--- src/rtl/edulent_pkg.sv ---
// Shared definitions for the edulent 8-bit CPU: transfer commands, opcodes,
// SP strobe codes, controller states and instruction classes.
package edulent_pkg;

    // Register-transfer commands driven into data_path
    localparam logic [3:0] XFER_NONE        = 4'h0;
    localparam logic [3:0] XFER_MA_PC       = 4'h1;
    localparam logic [3:0] XFER_MD_MEM      = 4'h2;
    localparam logic [3:0] XFER_IR_MD       = 4'h3;
    localparam logic [3:0] XFER_MA_MD       = 4'h4;
    localparam logic [3:0] XFER_REG_MD      = 4'h5;
    localparam logic [3:0] XFER_MA_SP       = 4'h7;
    localparam logic [3:0] XFER_MD_REG      = 4'h8;
    localparam logic [3:0] XFER_MEM_MD      = 4'h9;
    localparam logic [3:0] XFER_REG_R       = 4'hA;
    localparam logic [3:0] XFER_PC_MD_COND  = 4'hB;
    localparam logic [3:0] XFER_IN          = 4'hC;
    localparam logic [3:0] XFER_OUT         = 4'hD;
    localparam logic [3:0] XFER_PC_MD       = 4'hE;
    localparam logic [3:0] XFER_MD_PC       = 4'hF;

    // Opcodes with dedicated sequences
    localparam logic [7:0] OP_NOP      = 8'h00;
    localparam logic [7:0] OP_LDA_IMM  = 8'h11;
    localparam logic [7:0] OP_LDAP_IMM = 8'h13;
    localparam logic [7:0] OP_POPA     = 8'h14;
    localparam logic [7:0] OP_LDA_DIR  = 8'h19;
    localparam logic [7:0] OP_LDAP_DIR = 8'h1B;
    localparam logic [7:0] OP_POPAP    = 8'h1E;
    localparam logic [7:0] OP_STA      = 8'h21;
    localparam logic [7:0] OP_STAP     = 8'h23;
    localparam logic [7:0] OP_PUSHA    = 8'h2C;
    localparam logic [7:0] OP_PUSHAP   = 8'h2E;
    localparam logic [7:0] OP_NOT      = 8'h50;
    localparam logic [7:0] OP_SHR      = 8'h90;
    localparam logic [7:0] OP_JMP      = 8'hA1;
    localparam logic [7:0] OP_JZ       = 8'hA5;
    localparam logic [7:0] OP_JC       = 8'hA9;
    localparam logic [7:0] OP_CALL     = 8'hB0;
    localparam logic [7:0] OP_RET      = 8'hC1;
    localparam logic [7:0] OP_IN       = 8'hD0;
    localparam logic [7:0] OP_OUT      = 8'hE0;
    localparam logic [7:0] OP_HLT      = 8'hFF;

    // Stack pointer strobe codes
    localparam logic [1:0] SP_HOLD = 2'b00;
    localparam logic [1:0] SP_INC  = 2'b01;
    localparam logic [1:0] SP_DEC  = 2'b10;

    typedef enum logic [2:0] {
        RST, FETCH0, FETCH1, FETCH2, DECODE, EXEC, HALT
    } cu_state_t;

    typedef enum logic [3:0] {
        CLS_LD, CLS_POP, CLS_ST, CLS_PUSH, CLS_ALU2, CLS_ALU1, CLS_JMP,
        CLS_CALL, CLS_RET, CLS_IN, CLS_OUT, CLS_NOP, CLS_HLT
    } instr_class_t;

    // Index of the final EXEC step for a class (sequence length minus one)
    function automatic logic [2:0] seq_last(input instr_class_t cls, input logic direct);
        case (cls)
            CLS_LD:   return direct ? 3'd4 : 3'd2;
            CLS_POP:  return 3'd3;
            CLS_ST:   return 3'd4;
            CLS_PUSH: return 3'd2;
            CLS_ALU2: return direct ? 3'd5 : 3'd3;
            CLS_ALU1: return 3'd1;
            CLS_JMP:  return 3'd2;
            CLS_CALL: return 3'd5;
            CLS_RET:  return 3'd5;
            default:  return 3'd0;
        endcase
    endfunction

    // Shared operand fetch: MA=PC (with PC+1), MD=mem, then for direct MA=MD, MD=mem
    function automatic logic [3:0] operand_cmd(input logic [2:0] step);
        case (step)
            3'd0:    return XFER_MA_PC;
            3'd1:    return XFER_MD_MEM;
            3'd2:    return XFER_MA_MD;
            3'd3:    return XFER_MD_MEM;
            default: return XFER_NONE;
        endcase
    endfunction

endpackage

--- src/rtl/control_unit_if.sv ---
// Control bundle between control_unit (master) and data_path (slave).
interface control_unit_if;
    logic [7:0] i_ir;
    logic [3:0] o_transfer_cmd;
    logic       o_inc_pc;
    logic [1:0] o_inc_dec_sp;
    logic       o_alu_calculate;
    logic       o_alu_res_to_ap;
    logic       o_reset_ir;
    logic       o_halted;

    modport master (
        input  i_ir,
        output o_transfer_cmd, o_inc_pc, o_inc_dec_sp, o_alu_calculate,
               o_alu_res_to_ap, o_reset_ir, o_halted
    );

    modport slave (
        output i_ir,
        input  o_transfer_cmd, o_inc_pc, o_inc_dec_sp, o_alu_calculate,
               o_alu_res_to_ap, o_reset_ir, o_halted
    );
endinterface

--- src/rtl/control_unit_decoder.sv ---
// Opcode classifier: sequence class, direct addressing and AP selection.
import edulent_pkg::*;

module instr_decoder (
    input  logic [7:0]   opcode,
    output instr_class_t instr_class,
    output logic         direct,
    output logic         to_ap
);

    // Exact opcodes first; binary ALU ops are recognised by their high nibble
    always_comb begin
        instr_class = CLS_NOP;
        direct      = 1'b0;
        to_ap       = 1'b0;
        case (opcode)
            OP_LDA_IMM, OP_LDAP_IMM: begin instr_class = CLS_LD; to_ap = opcode[1]; end
            OP_LDA_DIR, OP_LDAP_DIR: begin instr_class = CLS_LD; direct = 1'b1; to_ap = opcode[1]; end
            OP_POPA, OP_POPAP:       begin instr_class = CLS_POP; to_ap = opcode[1]; end
            OP_STA, OP_STAP:         begin instr_class = CLS_ST; to_ap = opcode[1]; end
            OP_PUSHA, OP_PUSHAP:     begin instr_class = CLS_PUSH; to_ap = opcode[1]; end
            OP_NOT, OP_SHR:          instr_class = CLS_ALU1;
            OP_JMP, OP_JZ, OP_JC:    instr_class = CLS_JMP;
            OP_CALL:                 instr_class = CLS_CALL;
            OP_RET:                  instr_class = CLS_RET;
            OP_IN:                   instr_class = CLS_IN;
            OP_OUT:                  instr_class = CLS_OUT;
            OP_HLT:                  instr_class = CLS_HLT;
            default: begin
                case (opcode[7:4])
                    4'h3, 4'h4: begin
                        instr_class = CLS_ALU2;
                        direct      = opcode[3];
                        to_ap       = opcode[1];
                    end
                    4'h6, 4'h7, 4'h8: begin
                        instr_class = CLS_ALU2;
                        direct      = opcode[3];
                    end
                    default: instr_class = CLS_NOP;
                endcase
            end
        endcase
    end

endmodule

--- src/rtl/control_unit.sv ---
// Microprogrammed sequencer for the edulent CPU: fetch, decode, execute,
// one data_path micro-step per clock. Outputs depend only on registered state.
import edulent_pkg::*;

module control_unit (
    input  logic            i_clk,
    input  logic            i_rstn,
    control_unit_if.master  cu
);

    cu_state_t    state_q, state_d;
    logic [2:0]   step_q, step_d;
    logic [7:0]   opcode_q;
    instr_class_t instr_class;
    logic         direct;
    logic         to_ap;
    logic [2:0]   last_step;
    logic         is_last;

    logic [3:0]   cmd;
    logic         inc_pc;
    logic [1:0]   sp_ctl;
    logic         calc;
    logic         res_to_ap;
    logic         reset_ir;
    logic         halted;

    instr_decoder u_decoder (
        .opcode      (opcode_q),
        .instr_class (instr_class),
        .direct      (direct),
        .to_ap       (to_ap)
    );

    assign last_step = seq_last(instr_class, direct);
    assign is_last   = (step_q == last_step);

    // State and EXEC step counter; async reset drops straight back to RST
    always_ff @(posedge i_clk or negedge i_rstn) begin
        if (!i_rstn) begin
            state_q <= RST;
            step_q  <= 3'd0;
        end else begin
            state_q <= state_d;
            step_q  <= step_d;
        end
    end

    // Opcode is captured once in DECODE so IR clears mid-sequence are harmless
    always_ff @(posedge i_clk or negedge i_rstn) begin
        if (!i_rstn) begin
            opcode_q <= 8'h00;
        end else if (state_q == DECODE) begin
            opcode_q <= cu.i_ir;
        end
    end

    // Next state and Moore outputs from state, step counter and latched opcode
    always_comb begin
        state_d   = state_q;
        step_d    = 3'd0;
        cmd       = XFER_NONE;
        inc_pc    = 1'b0;
        sp_ctl    = SP_HOLD;
        calc      = 1'b0;
        res_to_ap = 1'b0;
        reset_ir  = 1'b0;
        halted    = 1'b0;
        case (state_q)
            RST:    state_d = FETCH0;
            FETCH0: begin cmd = XFER_MA_PC; inc_pc = 1'b1; state_d = FETCH1; end
            FETCH1: begin cmd = XFER_MD_MEM; state_d = FETCH2; end
            FETCH2: begin cmd = XFER_IR_MD; state_d = DECODE; end
            DECODE: state_d = (cu.i_ir == OP_HLT) ? HALT : EXEC;
            EXEC: begin
                step_d = step_q + 3'd1;
                if (is_last) begin
                    reset_ir = 1'b1;
                    state_d  = FETCH0;
                    step_d   = 3'd0;
                end
                case (instr_class)
                    CLS_LD: begin
                        if (is_last) begin
                            cmd = XFER_REG_MD;
                        end else begin
                            cmd    = operand_cmd(step_q);
                            inc_pc = (step_q == 3'd0);
                        end
                    end
                    CLS_ALU2: begin
                        if (is_last) begin
                            cmd       = XFER_REG_R;
                            res_to_ap = to_ap;
                        end else if (step_q == last_step - 3'd1) begin
                            calc      = 1'b1;
                            res_to_ap = to_ap;
                        end else begin
                            cmd    = operand_cmd(step_q);
                            inc_pc = (step_q == 3'd0);
                        end
                    end
                    CLS_ALU1: begin
                        if (is_last) cmd = XFER_REG_R;
                        else         calc = 1'b1;
                    end
                    CLS_POP: begin
                        case (step_q)
                            3'd0:    sp_ctl = SP_INC;
                            3'd1:    cmd = XFER_MA_SP;
                            3'd2:    cmd = XFER_MD_MEM;
                            3'd3:    cmd = XFER_REG_MD;
                            default: ;
                        endcase
                    end
                    CLS_ST: begin
                        case (step_q)
                            3'd0:    begin cmd = XFER_MA_PC; inc_pc = 1'b1; end
                            3'd1:    cmd = XFER_MD_MEM;
                            3'd2:    cmd = XFER_MA_MD;
                            3'd3:    cmd = XFER_MD_REG;
                            3'd4:    cmd = XFER_MEM_MD;
                            default: ;
                        endcase
                    end
                    CLS_PUSH: begin
                        case (step_q)
                            3'd0:    cmd = XFER_MA_SP;
                            3'd1:    cmd = XFER_MD_REG;
                            3'd2:    begin cmd = XFER_MEM_MD; sp_ctl = SP_DEC; end
                            default: ;
                        endcase
                    end
                    CLS_JMP: begin
                        case (step_q)
                            3'd0:    begin cmd = XFER_MA_PC; inc_pc = 1'b1; end
                            3'd1:    cmd = XFER_MD_MEM;
                            3'd2:    cmd = XFER_PC_MD_COND;
                            default: ;
                        endcase
                    end
                    CLS_CALL: begin
                        case (step_q)
                            3'd0:    cmd = XFER_MA_SP;
                            3'd1:    cmd = XFER_MD_PC;
                            3'd2:    begin cmd = XFER_MEM_MD; sp_ctl = SP_DEC; end
                            3'd3:    begin cmd = XFER_MA_PC; inc_pc = 1'b1; end
                            3'd4:    cmd = XFER_MD_MEM;
                            3'd5:    cmd = XFER_PC_MD_COND;
                            default: ;
                        endcase
                    end
                    CLS_RET: begin
                        case (step_q)
                            3'd0:    sp_ctl = SP_INC;
                            3'd1:    cmd = XFER_MA_SP;
                            3'd2:    cmd = XFER_MD_MEM;
                            3'd3:    cmd = XFER_REG_MD;
                            3'd4:    cmd = XFER_PC_MD;
                            3'd5:    inc_pc = 1'b1;
                            default: ;
                        endcase
                    end
                    CLS_IN:  cmd = XFER_IN;
                    CLS_OUT: cmd = XFER_OUT;
                    default: ;
                endcase
            end
            HALT:    halted = 1'b1;
            default: state_d = RST;
        endcase
    end

    assign cu.o_transfer_cmd  = cmd;
    assign cu.o_inc_pc        = inc_pc;
    assign cu.o_inc_dec_sp    = sp_ctl;
    assign cu.o_alu_calculate = calc;
    assign cu.o_alu_res_to_ap = res_to_ap;
    assign cu.o_reset_ir      = reset_ir;
    assign cu.o_halted        = halted;

endmodule
--- src/flat_wrapper.sv ---
// flat-port wrapper written by rule: the top's interface ports become plain ports
module control_unit_flat 
  (i_clk, i_rstn, cu_i_ir, cu_o_transfer_cmd, cu_o_inc_pc, cu_o_inc_dec_sp, cu_o_alu_calculate, cu_o_alu_res_to_ap, cu_o_reset_ir, cu_o_halted);
  control_unit_if cu_i ();
  input  logic i_clk;
  input  logic i_rstn;
  input wire logic [$bits(cu_i.i_ir)-1:0] cu_i_ir;
  output wire logic [$bits(cu_i.o_transfer_cmd)-1:0] cu_o_transfer_cmd;
  output wire logic [$bits(cu_i.o_inc_pc)-1:0] cu_o_inc_pc;
  output wire logic [$bits(cu_i.o_inc_dec_sp)-1:0] cu_o_inc_dec_sp;
  output wire logic [$bits(cu_i.o_alu_calculate)-1:0] cu_o_alu_calculate;
  output wire logic [$bits(cu_i.o_alu_res_to_ap)-1:0] cu_o_alu_res_to_ap;
  output wire logic [$bits(cu_i.o_reset_ir)-1:0] cu_o_reset_ir;
  output wire logic [$bits(cu_i.o_halted)-1:0] cu_o_halted;
  assign cu_i.i_ir = cu_i_ir;
  assign cu_o_transfer_cmd = cu_i.o_transfer_cmd;
  assign cu_o_inc_pc = cu_i.o_inc_pc;
  assign cu_o_inc_dec_sp = cu_i.o_inc_dec_sp;
  assign cu_o_alu_calculate = cu_i.o_alu_calculate;
  assign cu_o_alu_res_to_ap = cu_i.o_alu_res_to_ap;
  assign cu_o_reset_ir = cu_i.o_reset_ir;
  assign cu_o_halted = cu_i.o_halted;
  control_unit u_core (.i_clk(i_clk), .i_rstn(i_rstn), .cu(cu_i));
endmodule
--- config.mk ---
export PLATFORM = asap7
export DESIGN_NAME = control_unit_flat
export DESIGN_NICKNAME = d
export VERILOG_FILES = /design/src/rtl/edulent_pkg.sv /design/src/rtl/control_unit_if.sv /design/src/rtl/control_unit_decoder.sv /design/src/rtl/control_unit.sv /design/src/flat_wrapper.sv
export SDC_FILE = /design/constraint.sdc
export NUM_CORES = 1
export LEC_CHECK = 0
export BUFFER_PORTS_ARGS = -buffer_cell BUFx2_ASAP7_75t_R
export CAP_MARGIN = 20
export CORE_AREA = 1.5 1.5 8 9.5
export CORNER = WC
export CTS_CLUSTER_SIZE = 24
export DETAILED_ROUTE_END_ITERATION = 10
export DIE_AREA = 0 0 9.5 11
export PLACE_DENSITY = 0.79
export SLEW_MARGIN = 20
export SYNTH_ARGS = -nofsm -noshare
export SYNTH_HDL_FRONTEND = slang
export SYNTH_HIERARCHICAL = 1
export SYNTH_MINIMUM_KEEP_SIZE = 0
export SYNTH_SLANG_ARGS = --single-unit
--- constraint.sdc ---
# times in ps, capacitances in fF
create_clock -name i_clk -period 1950 [get_ports i_clk]
set_clock_uncertainty 10 [all_clocks]
set_input_delay 195 -clock i_clk [delete_from_list [all_inputs] [get_ports i_clk]]
set_output_delay 195 -clock i_clk [all_outputs]
set_load 5 [all_outputs]
# Word-level counts from Yosys, hierarchy flattened
# Cells that the tools add are included.
# word_totals
register_bits,14
in_bits,10
word_cells,129
out_inout_bits,11
# classes
n_addsub,2
n_bitwise,1
n_eq_ne,50
n_mux,51
reduce_logical,22
# ops
operator,count
one-hot mux 4 bit (11 select lines),2
"equality test 8 bit, second input constant",10
"equality test 8 x 5 -> 1 bit, second input constant",6
one-hot mux 3 bit (7 select lines),2
"equality test 8 x 6 -> 1 bit, second input constant",4
one-hot mux 4 bit (4 select lines),2
"equality test 4 x 3 -> 1 bit, second input constant",7
one-hot mux 4 bit (3 select lines),2
one-hot mux 4 bit (6 select lines),1
OR reduction 2 bit,12
2-to-1 mux 1 bit,20
one-hot mux 4 bit (5 select lines),1
OR reduction 10 bit,2
2-to-1 mux 3 bit,6
one-hot mux 3 bit (3 select lines),2
OR reduction 18 bit,1
"equality test 4 bit, second input constant",4
2-to-1 mux 4 bit,4
"equality test 3 bit, second input constant",5
"equality test 3 x 2 -> 1 bit, second input constant",4
"equality test 4 x 2 -> 1 bit, second input constant",3
"equality test 8 x 7 -> 1 bit, second input constant",1
one-hot mux 1 bit (2 select lines),4
"equality test 3 x 1 -> 1 bit, second input constant",2
other kinds (15),19

# Depth between registers and ports, before layout
# Gate-level depths: netlist of run 1.
# logic_depth
ltp_word,13
depth_mapped,16
mapped_depth_nobuf,13

# Cells and area by module
# Netlist of run 1, hierarchy kept.
# modules_own_cells
module,area_per_inst_um2,n_inst,seq_area_each_um2,cells_per_inst
control_unit,21.957,1,5.307,186
instr_decoder,5.672,1,0.000,59

# Worst setup path after synthesis of run 1
# Ideal clock, no wire load.
# synth_timing
path_kind,flip-flop to output port
startpoint,register u_core.opcode_q[0]
endpoint,output cu_o_transfer_cmd[2]
path_buffers,3
path_slack_ps,999.6
stages_incl_launch_ff,16
t_required_ps,1745.0
arrival_time_ps,745.4
cell_sequence,DFFASRHQNx1 -> INVx1 -> OR4x1 -> OR4x1 -> OA211x2 -> AND5x1 -> OR2x2 -> BUFx6f -> AND2x4 -> AO32x1 -> BUFx6f -> XNOR2x1 -> AND3x2 -> AO21x1 -> AO32x1 -> BUFx3
# synth_via
elab_chain_cells,12
elab_cells_between_ends,54
cone_classes,add/sub: 1; eq/ne: 32; mux: 10; reduce/logical: 11
# synth_rtl
element,line,source
"start, declared",control_unit.sv:13,logic [7:0] opcode_q;
"start signal, assigned",control_unit.sv:54,opcode_q <= cu.i_ir;
"equality test 8 x 5 -> 1 bit, or another cell as far along",control_unit_decoder.sv:16,case (opcode)
"OR reduction 4 bit (no source line), or another cell as far along",n/a,
one-hot mux 4 bit (11 select lines) (*),control_unit_decoder.sv:16,
named net u_core.instr_class[0],control_unit.sv:14,instr_class_t instr_class;
"equality test 4 x 2 -> 1 bit, or another cell as far along","edulent_pkg.sv:61, control_unit.sv:82",
OR reduction 2 bit (no source line),n/a,
one-hot mux 3 bit (7 select lines),edulent_pkg.sv:61,case (cls)
subtractor 3 x 1 -> 3 bit,control_unit.sv:95,end else if (step_q == last_step - 3'd1) begin
equality test 3 bit,control_unit.sv:95,
2-to-1 mux 3 bit,control_unit.sv:95,
2-to-1 mux 4 bit,control_unit.sv:92,if (is_last) begin
one-hot mux 4 bit (11 select lines) (*),control_unit.sv:82,case (instr_class)
one-hot mux 4 bit (4 select lines) (*),control_unit.sv:69,case (state_q)
"end, declared",flat_wrapper.sv:8,output wire logic [$bits(cu_i.o_transfer_cmd)-1:0] cu_o_transfer_cmd;
# Mark *: on every way through the listed nets, which the timed path passes. The rest lies on a longest branch.

# Worst setup path in the final report of run 1
# layout_timing
startpoint,register u_core.opcode_q[4]
endpoint,output cu_o_transfer_cmd[0]
# layout_via
elab_chain_cells,13
elab_cells_between_ends,62
cone_classes,add/sub: 1; eq/ne: 37; mux: 12; reduce/logical: 12
# layout_rtl
element,line,source
"equality test 4 x 3 -> 1 bit, or another cell as far along",control_unit_decoder.sv:30,case (opcode[7:4])
OR reduction 5 bit (no source line),n/a,
2-to-1 mux 4 bit,control_unit_decoder.sv:30,
one-hot mux 4 bit (11 select lines) (*),control_unit_decoder.sv:16,
named net u_core.instr_class[2],control_unit.sv:14,
"equality test 4 x 2 -> 1 bit, or another cell as far along","edulent_pkg.sv:61, control_unit.sv:82",
OR reduction 2 bit (no source line),n/a,
one-hot mux 3 bit (7 select lines),edulent_pkg.sv:61,
subtractor 3 x 1 -> 3 bit,control_unit.sv:95,
equality test 3 bit,control_unit.sv:95,
2-to-1 mux 3 bit,control_unit.sv:95,
2-to-1 mux 4 bit,control_unit.sv:92,
one-hot mux 4 bit (11 select lines) (*),control_unit.sv:82,
one-hot mux 4 bit (4 select lines) (*),control_unit.sv:69,
# Marked as above.

==> results.txt, run 1 <==
----------------------------------------------------
[Floorplan]
  Row cnt ... 29
  Die width ... about 9.5 µm
  DIE AREA ... roughly 100 µm²
  Initial core utilization ... approximately 54%
  Die span in y ... roughly 11 µm
  Core Footprint ... ~50 µm²
  IO Count ... 21

[Logic synthesis]
  Portion of synthesized cell area occupied by the leading cell type ... around a fifth
  Total number of yosys warnings ... 34
  Top cell type by total area after synthesis ... DFFASRHQNx1_ASAP7_75t_R
  Leading post-synthesis cells by cell area ... DFFASRHQNx1_ASAP7_75t_R, AO21x1_ASAP7_75t_R, AND3x1_ASAP7_75t_R, AND2x2_ASAP7_75t_R, NOR2x1_ASAP7_75t_R
  Netlist Area Pre-Place ... 27.6 µm²
  Synth Area per Inst ... 0.113 µm²
  Share of synthesized registers carrying an async set or reset ... between 90% and 100%
  Most common cell in the netlist ... INVx1_ASAP7_75t_R
  Register bit total from synthesis ... 14
  Sequential fraction of the synthesis area ... between 10% and 20%
  Synthesized instance count ... 245
  Leading register cell type out of synthesis ... DFFASRHQNx1_ASAP7_75t_R
  Most used standard cells in the synthesized netlist ... INVx1_ASAP7_75t_R, AO21x1_ASAP7_75t_R, AND3x1_ASAP7_75t_R, AND2x2_ASAP7_75t_R
  Synth cell types ... between 40 and 50

[Finish]
  Sequential cell area in the final layout ... about 5.3 µm²
  Non-Filler Cell Area, Final ... between 30 and 40 µm²
  Area grow syn2layout ... 8.97%
  Number of antenna repair diodes ... 0
  Filler cells ... 280
  Area used by multi-input combinational logic ... between 15 and 20 µm²
  Share of post-route cells with drive strength above 1 ... a little under a third
  Final net count ... about 280

[Clocking]
  Post-CTS setup buffer count ... 0
  Latest clock arrival within the worst-skew pair ... 61 ps
  Total number of H-tree levels ... 1
  CTS Hold Bufs ... 0
  Cells resized by post-CTS repair ... 0
  Clock tree from TritonCTS ... built
  Root buffer selected by CTS ... BUFx2_ASAP7_75t_R
  Worst-path clk slew ... between 30 and 40 ps
  Number of CTS-inserted buffers ... 3
  Max Buffers Root-to-Sink ... 2
  Num Clock Sinks ... 14

[Placed design]
  Global placer's final weighted congestion ... 0.532
  Half-perimeter wire length after placement ... around 430 µm
  # port buffers ... 20
  Placed cell areas ... approximately 30 µm²

[STA]
  Pin slew with the least headroom to its limit ... 213 ps
  Final setup viols ... 0
  Final sum of negative setup slack ... 0 ps
  Number of hold-slack violations in the final timing report ... 0
  Max-slew violation count ... 0
  Unrepaired setup endpoints after global routing ... no
  Max frequency ... about 900 MHz
  Remaining max-slew budget at the tightest pin ... between 30% and 40%
  Share of the cycle needed by the critical path after routing ... between 50% and 60%
  Tmin final ... approximately 1100 ps

[Route]
  Number of remaining DRC errors ... 0
  Violation count after the first detailed-routing iteration ... 57
  Vias per Instance ... around 7.0
  Count of TritonRoute iterations in the first routing pass ... 4
  Wire length per cell after detailed routing ... 1.64 µm
  Total vias in the final route ... between 2000 and 2500
  Antenna-violating nets left ... 0
  Total wire length after detailed routing ... between 500 and 600 µm

[Critical path]
  Largest incremental delay on the critical path ... slightly above 100 ps
  Setup crit end kind ... output port
  CP dominant cell by count ... NAND2x1_ASAP7_75t_R
  Critical-path cell list ... INVx1 > NAND2x1 > OR4x1 > OA211x2 > NAND2x1 > INVx2 > AND2x4 > AO32x1 > XNOR2x1 > NAND3x1 > OA21x2 > AOI211x1 > BUFx2
  Startpoint type of the worst setup path ... register
  R2R depth ... 12
  Launching point of the worst reg2reg path ... u_core/opcode_q[0]$_DFFE_PN0P_
  Max stage delay cell, worst path ... NAND2x1_ASAP7_75t_R
  Reg-to-Reg End ... u_core/state_q[2]$_DFFE_PN0P_
  Data required time of the worst path ... around 1700 ps
  Critical Setup Path Class ... reg -> out
  Worst setup slack for register-to-register paths ... around 1100 ps
  Number of buffer and inverter instances along the worst setup path ... 3
  Family of cells with the greatest summed delay on the critical path ... simple AND/OR/NAND/NOR gates
  CP Data Arrival Time ... approximately 930 ps
  Maximum net fanout on the critical path ... 12

[Worst hold path]
  Cell depth of the worst hold path ... 2
  Path class of the lowest-slack min-delay path ... reg -> reg
  Worst hold path startpoint ... u_core/opcode_q[2]$_DFFE_PN0P_
  Terminating pin of the worst hold path ... u_core/opcode_q[2]$_DFFE_PN0P_

[Global routing]
  Overall Global Routing Usage ... under 10%
  Pin count of the biggest net entering global routing ... 17
  Via count of the first global-routing pass ... 2005
  Wire length of the first global-routing pass ... roughly 900 µm
  Total overflow reported by the global router ... 0

[Flow run]
  Max Cap Viol ... 0

[Status]
  Result of the run ... finished clean

----------------------------------------------------
==> area by class of cell <==
class	count	area share [%]
clock buffer	4	1.31
inverter	26	3.92
multi-input combinational	187	64.6
sequential	14	17.6
tap	58	5.62
tie	14	2.03
timing repair buffer	20	4.84
==> layer usage <==
metal	GRT usage (%)	up-vias	routed length [µm]
M1	-	891	-
M2	13.4	1207	181
M3	14.2	141	294
M4	1.07	9	48
M5	0.750	0	7
M6	0	0	0
M7	0	-	0
==> cell usage in the layout, fill, tap and decap left out, types with 4 or more instances in the layout <==
cell                     synthesis  layout
NAND2x1_ASAP7_75t_R             12      12
AO32x1_ASAP7_75t_R              10      10
AND3x1_ASAP7_75t_R              18      18
TIEHIx1_ASAP7_75t_R              1      14
OA211x2_ASAP7_75t_R              5       5
AND2x2_ASAP7_75t_R              17      17
OAI21x1_ASAP7_75t_R              6       6
INVx1_ASAP7_75t_R               24      24
OR2x2_ASAP7_75t_R                7       7
XNOR2x1_ASAP7_75t_R              4       4
AO21x1_ASAP7_75t_R              22      22
NOR2x1_ASAP7_75t_R              14      14
AND4x1_ASAP7_75t_R              11      11
NAND3x1_ASAP7_75t_R              4       4
DFFASRHQNx1_ASAP7_75t_R         14      14
OR3x1_ASAP7_75t_R               14      14
OA21x2_ASAP7_75t_R              10      10
OR4x1_ASAP7_75t_R                5       5
XNOR2x2_ASAP7_75t_R              4       4
BUFx2_ASAP7_75t_R               10      23
==> cell families after synthesis <==
group           after synthesis  synth area share (%)
compound gates               63                  24.6
xor+xnor                     11                  6.60
buf+inv                      43                  10.2
flops                        14                  19.2
other cells                   1                 0.158
simple gates                113                  39.2
==> sequential cells by signal (all words and copies together), names as in the netlist <==
signal           count
u_core/step_q        3
u_core/opcode_q      8
u_core/state_q       3
==> per-stage QoR <==
step	hold WS, ps	std cells	utilization, %	worst slack [ps]
floorplan	89.4	258	-	1000
global placement	112	319	58.6	912
detailed placement	113	319	58.6	902
CTS	112	323	59.3	826
global route	114	323	59.3	783
finish	112	323	59.3	816
==> worst max-delay path by stage <==
stage	startpoint	endpoint	slack, ps	cells after the start
after global placement	u_core/opcode_q[0]$_DFFE_PN0P_	cu_o_transfer_cmd[0]	912	13
after global routing	u_core/opcode_q[4]$_DFFE_PN0P_	cu_o_transfer_cmd[0]	783	13
final	u_core/opcode_q[4]$_DFFE_PN0P_	cu_o_transfer_cmd[0]	816	13
after floorplan	u_core/opcode_q[0]$_DFFE_PN0P_	cu_o_transfer_cmd[2]	1000	15
after detailed placement	u_core/opcode_q[2]$_DFFE_PN0P_	cu_o_transfer_cmd[0]	902	13
after CTS	u_core/opcode_q[4]$_DFFE_PN0P_	cu_o_transfer_cmd[0]	826	13
==> tightest hold or removal path: cells and delay by family (launching register included) <==
kind                   cells  cell delay, ps
DFF                        1              81
AOI/OAI and AO/OA          1              39
buffers and inverters      1              29
Power of run 1 is not shown: default switching activity piles up to over one toggle a cycle in this logic, so the estimate is an artifact.
==> inputs of run 2 (changes only) <==
==> constraint.sdc (replaced) <==
# times in ps, capacitances in fF
create_clock -name i_clk -period 1120 [get_ports i_clk]
set_clock_uncertainty 10 [all_clocks]
set_input_delay 112 -clock i_clk [delete_from_list [all_inputs] [get_ports i_clk]]
set_output_delay 112 -clock i_clk [all_outputs]
set_load 5 [all_outputs]
==> results.txt, run 2 (synthesized netlist as in run 1, its figures left out) <==
----------------------------------------------------
[Clocking]
  Worst-path clk slew ... 38 ps
  Post-CTS setup buffer count ... 0
  Root buffer selected by CTS ... BUFx2_ASAP7_75t_R
  Clock tree from TritonCTS ... built
  Num Clock Sinks ... 14
  CTS Hold Bufs ... 0
  Max Buffers Root-to-Sink ... 2
  Cells resized by post-CTS repair ... 0
  Total number of H-tree levels ... 1
  Number of CTS-inserted buffers ... 3
  Latest clock arrival within the worst-skew pair ... ~63 ps

[Floorplan]
  DIE AREA ... approximately 100 µm²
  Core Footprint ... 50.7 µm²
  Initial core utilization ... 54.5%
  Row cnt ... 29
  Die span in y ... 11 µm
  IO Count ... 21
  Die width ... 9.50 µm

[Critical path]
  Launching point of the worst reg2reg path ... u_core/opcode_q[2]$_DFFE_PN0P_
  Setup crit end kind ... output port
  Worst setup slack for register-to-register paths ... around 280 ps
  Startpoint type of the worst setup path ... register
  Number of buffer and inverter instances along the worst setup path ... 2
  Data required time of the worst path ... approximately 1000 ps
  CP Data Arrival Time ... around 900 ps
  R2R depth ... 13
  Source of the critical timing path ... u_core/opcode_q[2]$_DFFE_PN0P_
  Critical path destination ... cu_o_transfer_cmd[0]
  Largest incremental delay on the critical path ... between 80 and 90 ps
  Max stage delay cell, worst path ... DFFASRHQNx1_ASAP7_75t_R
  Critical Setup Path Class ... reg -> out
  Critical path depth ... 14
  Reg-to-Reg End ... u_core/state_q[2]$_DFFE_PN0P_
  Maximum net fanout on the critical path ... 12
  Family of cells with the greatest summed delay on the critical path ... simple AND/OR/NAND/NOR gates
  Critical-path cell list ... INVx1 > OR4x1 > OR4x1 > OA211x2 > AND5x1 > OR2x2 > NOR2x1 > AND3x2 > NOR2x1 > XNOR2x1 > NAND3x1 > OA21x2 > AOI211x1 > BUFx2

[Finish]
  Flip-flop count of the largest register, all copies and words added ... 8
  Largest registers ... u_core/opcode_q x8, u_core/state_q x3, u_core/step_q x3
  Area grow syn2layout ... 9.24%
  Sequential cell area in the final layout ... 5.31 µm²
  Final net count ... between 200 and 300
  Number of antenna repair diodes ... 0
  Area used by multi-input combinational logic ... 19.5 µm²
  Most flop-heavy register ... u_core/opcode_q
  Most frequent cells in the layout ... BUFx2_ASAP7_75t_R, INVx1_ASAP7_75t_R, AO21x1_ASAP7_75t_R
  Filler cells ... ~280
  Share of post-route cells with drive strength above 1 ... between 30% and 40%

[Placed design]
  Global placer's final weighted congestion ... 0.536
  Half-perimeter wire length after placement ... between 400 and 500 µm
  # port buffers ... 20

[STA]
  Number of hold-slack violations in the final timing report ... 0
  Max-slew violation count ... 0
  Tmin final ... 1038 ps
  Final setup viols ... 0
  Share of the cycle needed by the critical path after routing ... approximately 93%
  Unrepaired setup endpoints after global routing ... no
  Remaining max-slew budget at the tightest pin ... between 30% and 40%
  Max frequency ... 963 MHz
  Pin slew with the least headroom to its limit ... 196 ps
  Final sum of negative setup slack ... 0 ps

[Route]
  Vias per Instance ... 7.02
  Antenna-violating nets left ... 0
  Total wire length after detailed routing ... 543 µm
  Count of TritonRoute iterations in the first routing pass ... 4
  Number of remaining DRC errors ... 0
  Wire length per cell after detailed routing ... ~1.7 µm
  Total vias in the final route ... 2274
  Violation count after the first detailed-routing iteration ... 35

[Global routing]
  Overall Global Routing Usage ... under 10%
  Wire length of the first global-routing pass ... between 800 and 900 µm
  Via count of the first global-routing pass ... between 2000 and 2500
  Total overflow reported by the global router ... 0
  Pin count of the biggest net entering global routing ... 17

[Status]
  Result of the run ... finished clean

[Worst hold path]
  Path class of the lowest-slack min-delay path ... in -> async

[Flow run]
  Max Cap Viol ... 0

----------------------------------------------------
[run 2: cell types whose count changed in the layout (fill, tap and decap cells not counted), sizes merged]
cell / delta
BUF: +1
[run 2: worst register-to-register path: cells and delay by family, from the launching register on]
family          cells  stage delay, ps
flops               1              89
xor+xnor            1              45
compound gates      3             139
simple gates        8             490
buf+inv             1              39
[run 2: area by class of cell]
cell class                      instances  share of cell area (%)
Multi-Input combinational cell        187                    64.5
Sequential cell                        14                    17.6
Tap cell                               58                    5.60
Timing Repair Buffer                   21                    5.07
Inverter                               26                    3.91
Tie cell                               14                    2.03
Clock buffer                            4                    1.30
[run 2: routing by layer]
metal | global-route usage (%) | routed length [µm] | vias to the layer above
M7 | 0 | 0 | -
M6 | 0 | 0 | 0
M5 | 1.58 | 13 | 0
M4 | 1.30 | 41 | 16
M3 | 14.2 | 303 | 125
M2 | 13.0 | 184 | 1237
M1 | - | - | 896
[run 2: how the worst min path moves through the flow]
stage / depth (start not counted) / end
final: 1 / u_core/state_q[2]$_DFFE_PN0P_
after global routing: 1 / u_core/state_q[2]$_DFFE_PN0P_
after CTS: 1 / u_core/state_q[2]$_DFFE_PN0P_
after detailed placement: 2 / u_core/opcode_q[1]$_DFFE_PN0P_
after global placement: 2 / u_core/opcode_q[2]$_DFFE_PN0P_
after floorplan: 0 / u_core/opcode_q[0]$_DFFE_PN0P_
[run 2: metrics by stage]
| stage | hold WS (ps) | util [%] | area [µm²] | setup WS, ps | instances |
|---|---|---|---|---|---|
| after floorplan | 73.8 | - | 28.2 | 253 | 258 |
| after global placement | 112 | 58.7 | 29.8 | 181 | 320 |
| after detailed placement | 115 | 58.7 | 29.8 | 169 | 320 |
| after CTS | 38.5 | 59.5 | 30.2 | 89.3 | 324 |
| after global routing | 33.9 | 59.5 | 30.2 | 50.1 | 324 |
| final | 39.1 | 59.5 | 30.2 | 81.8 | 324 |
Power of run 2 is left out for the same reason.
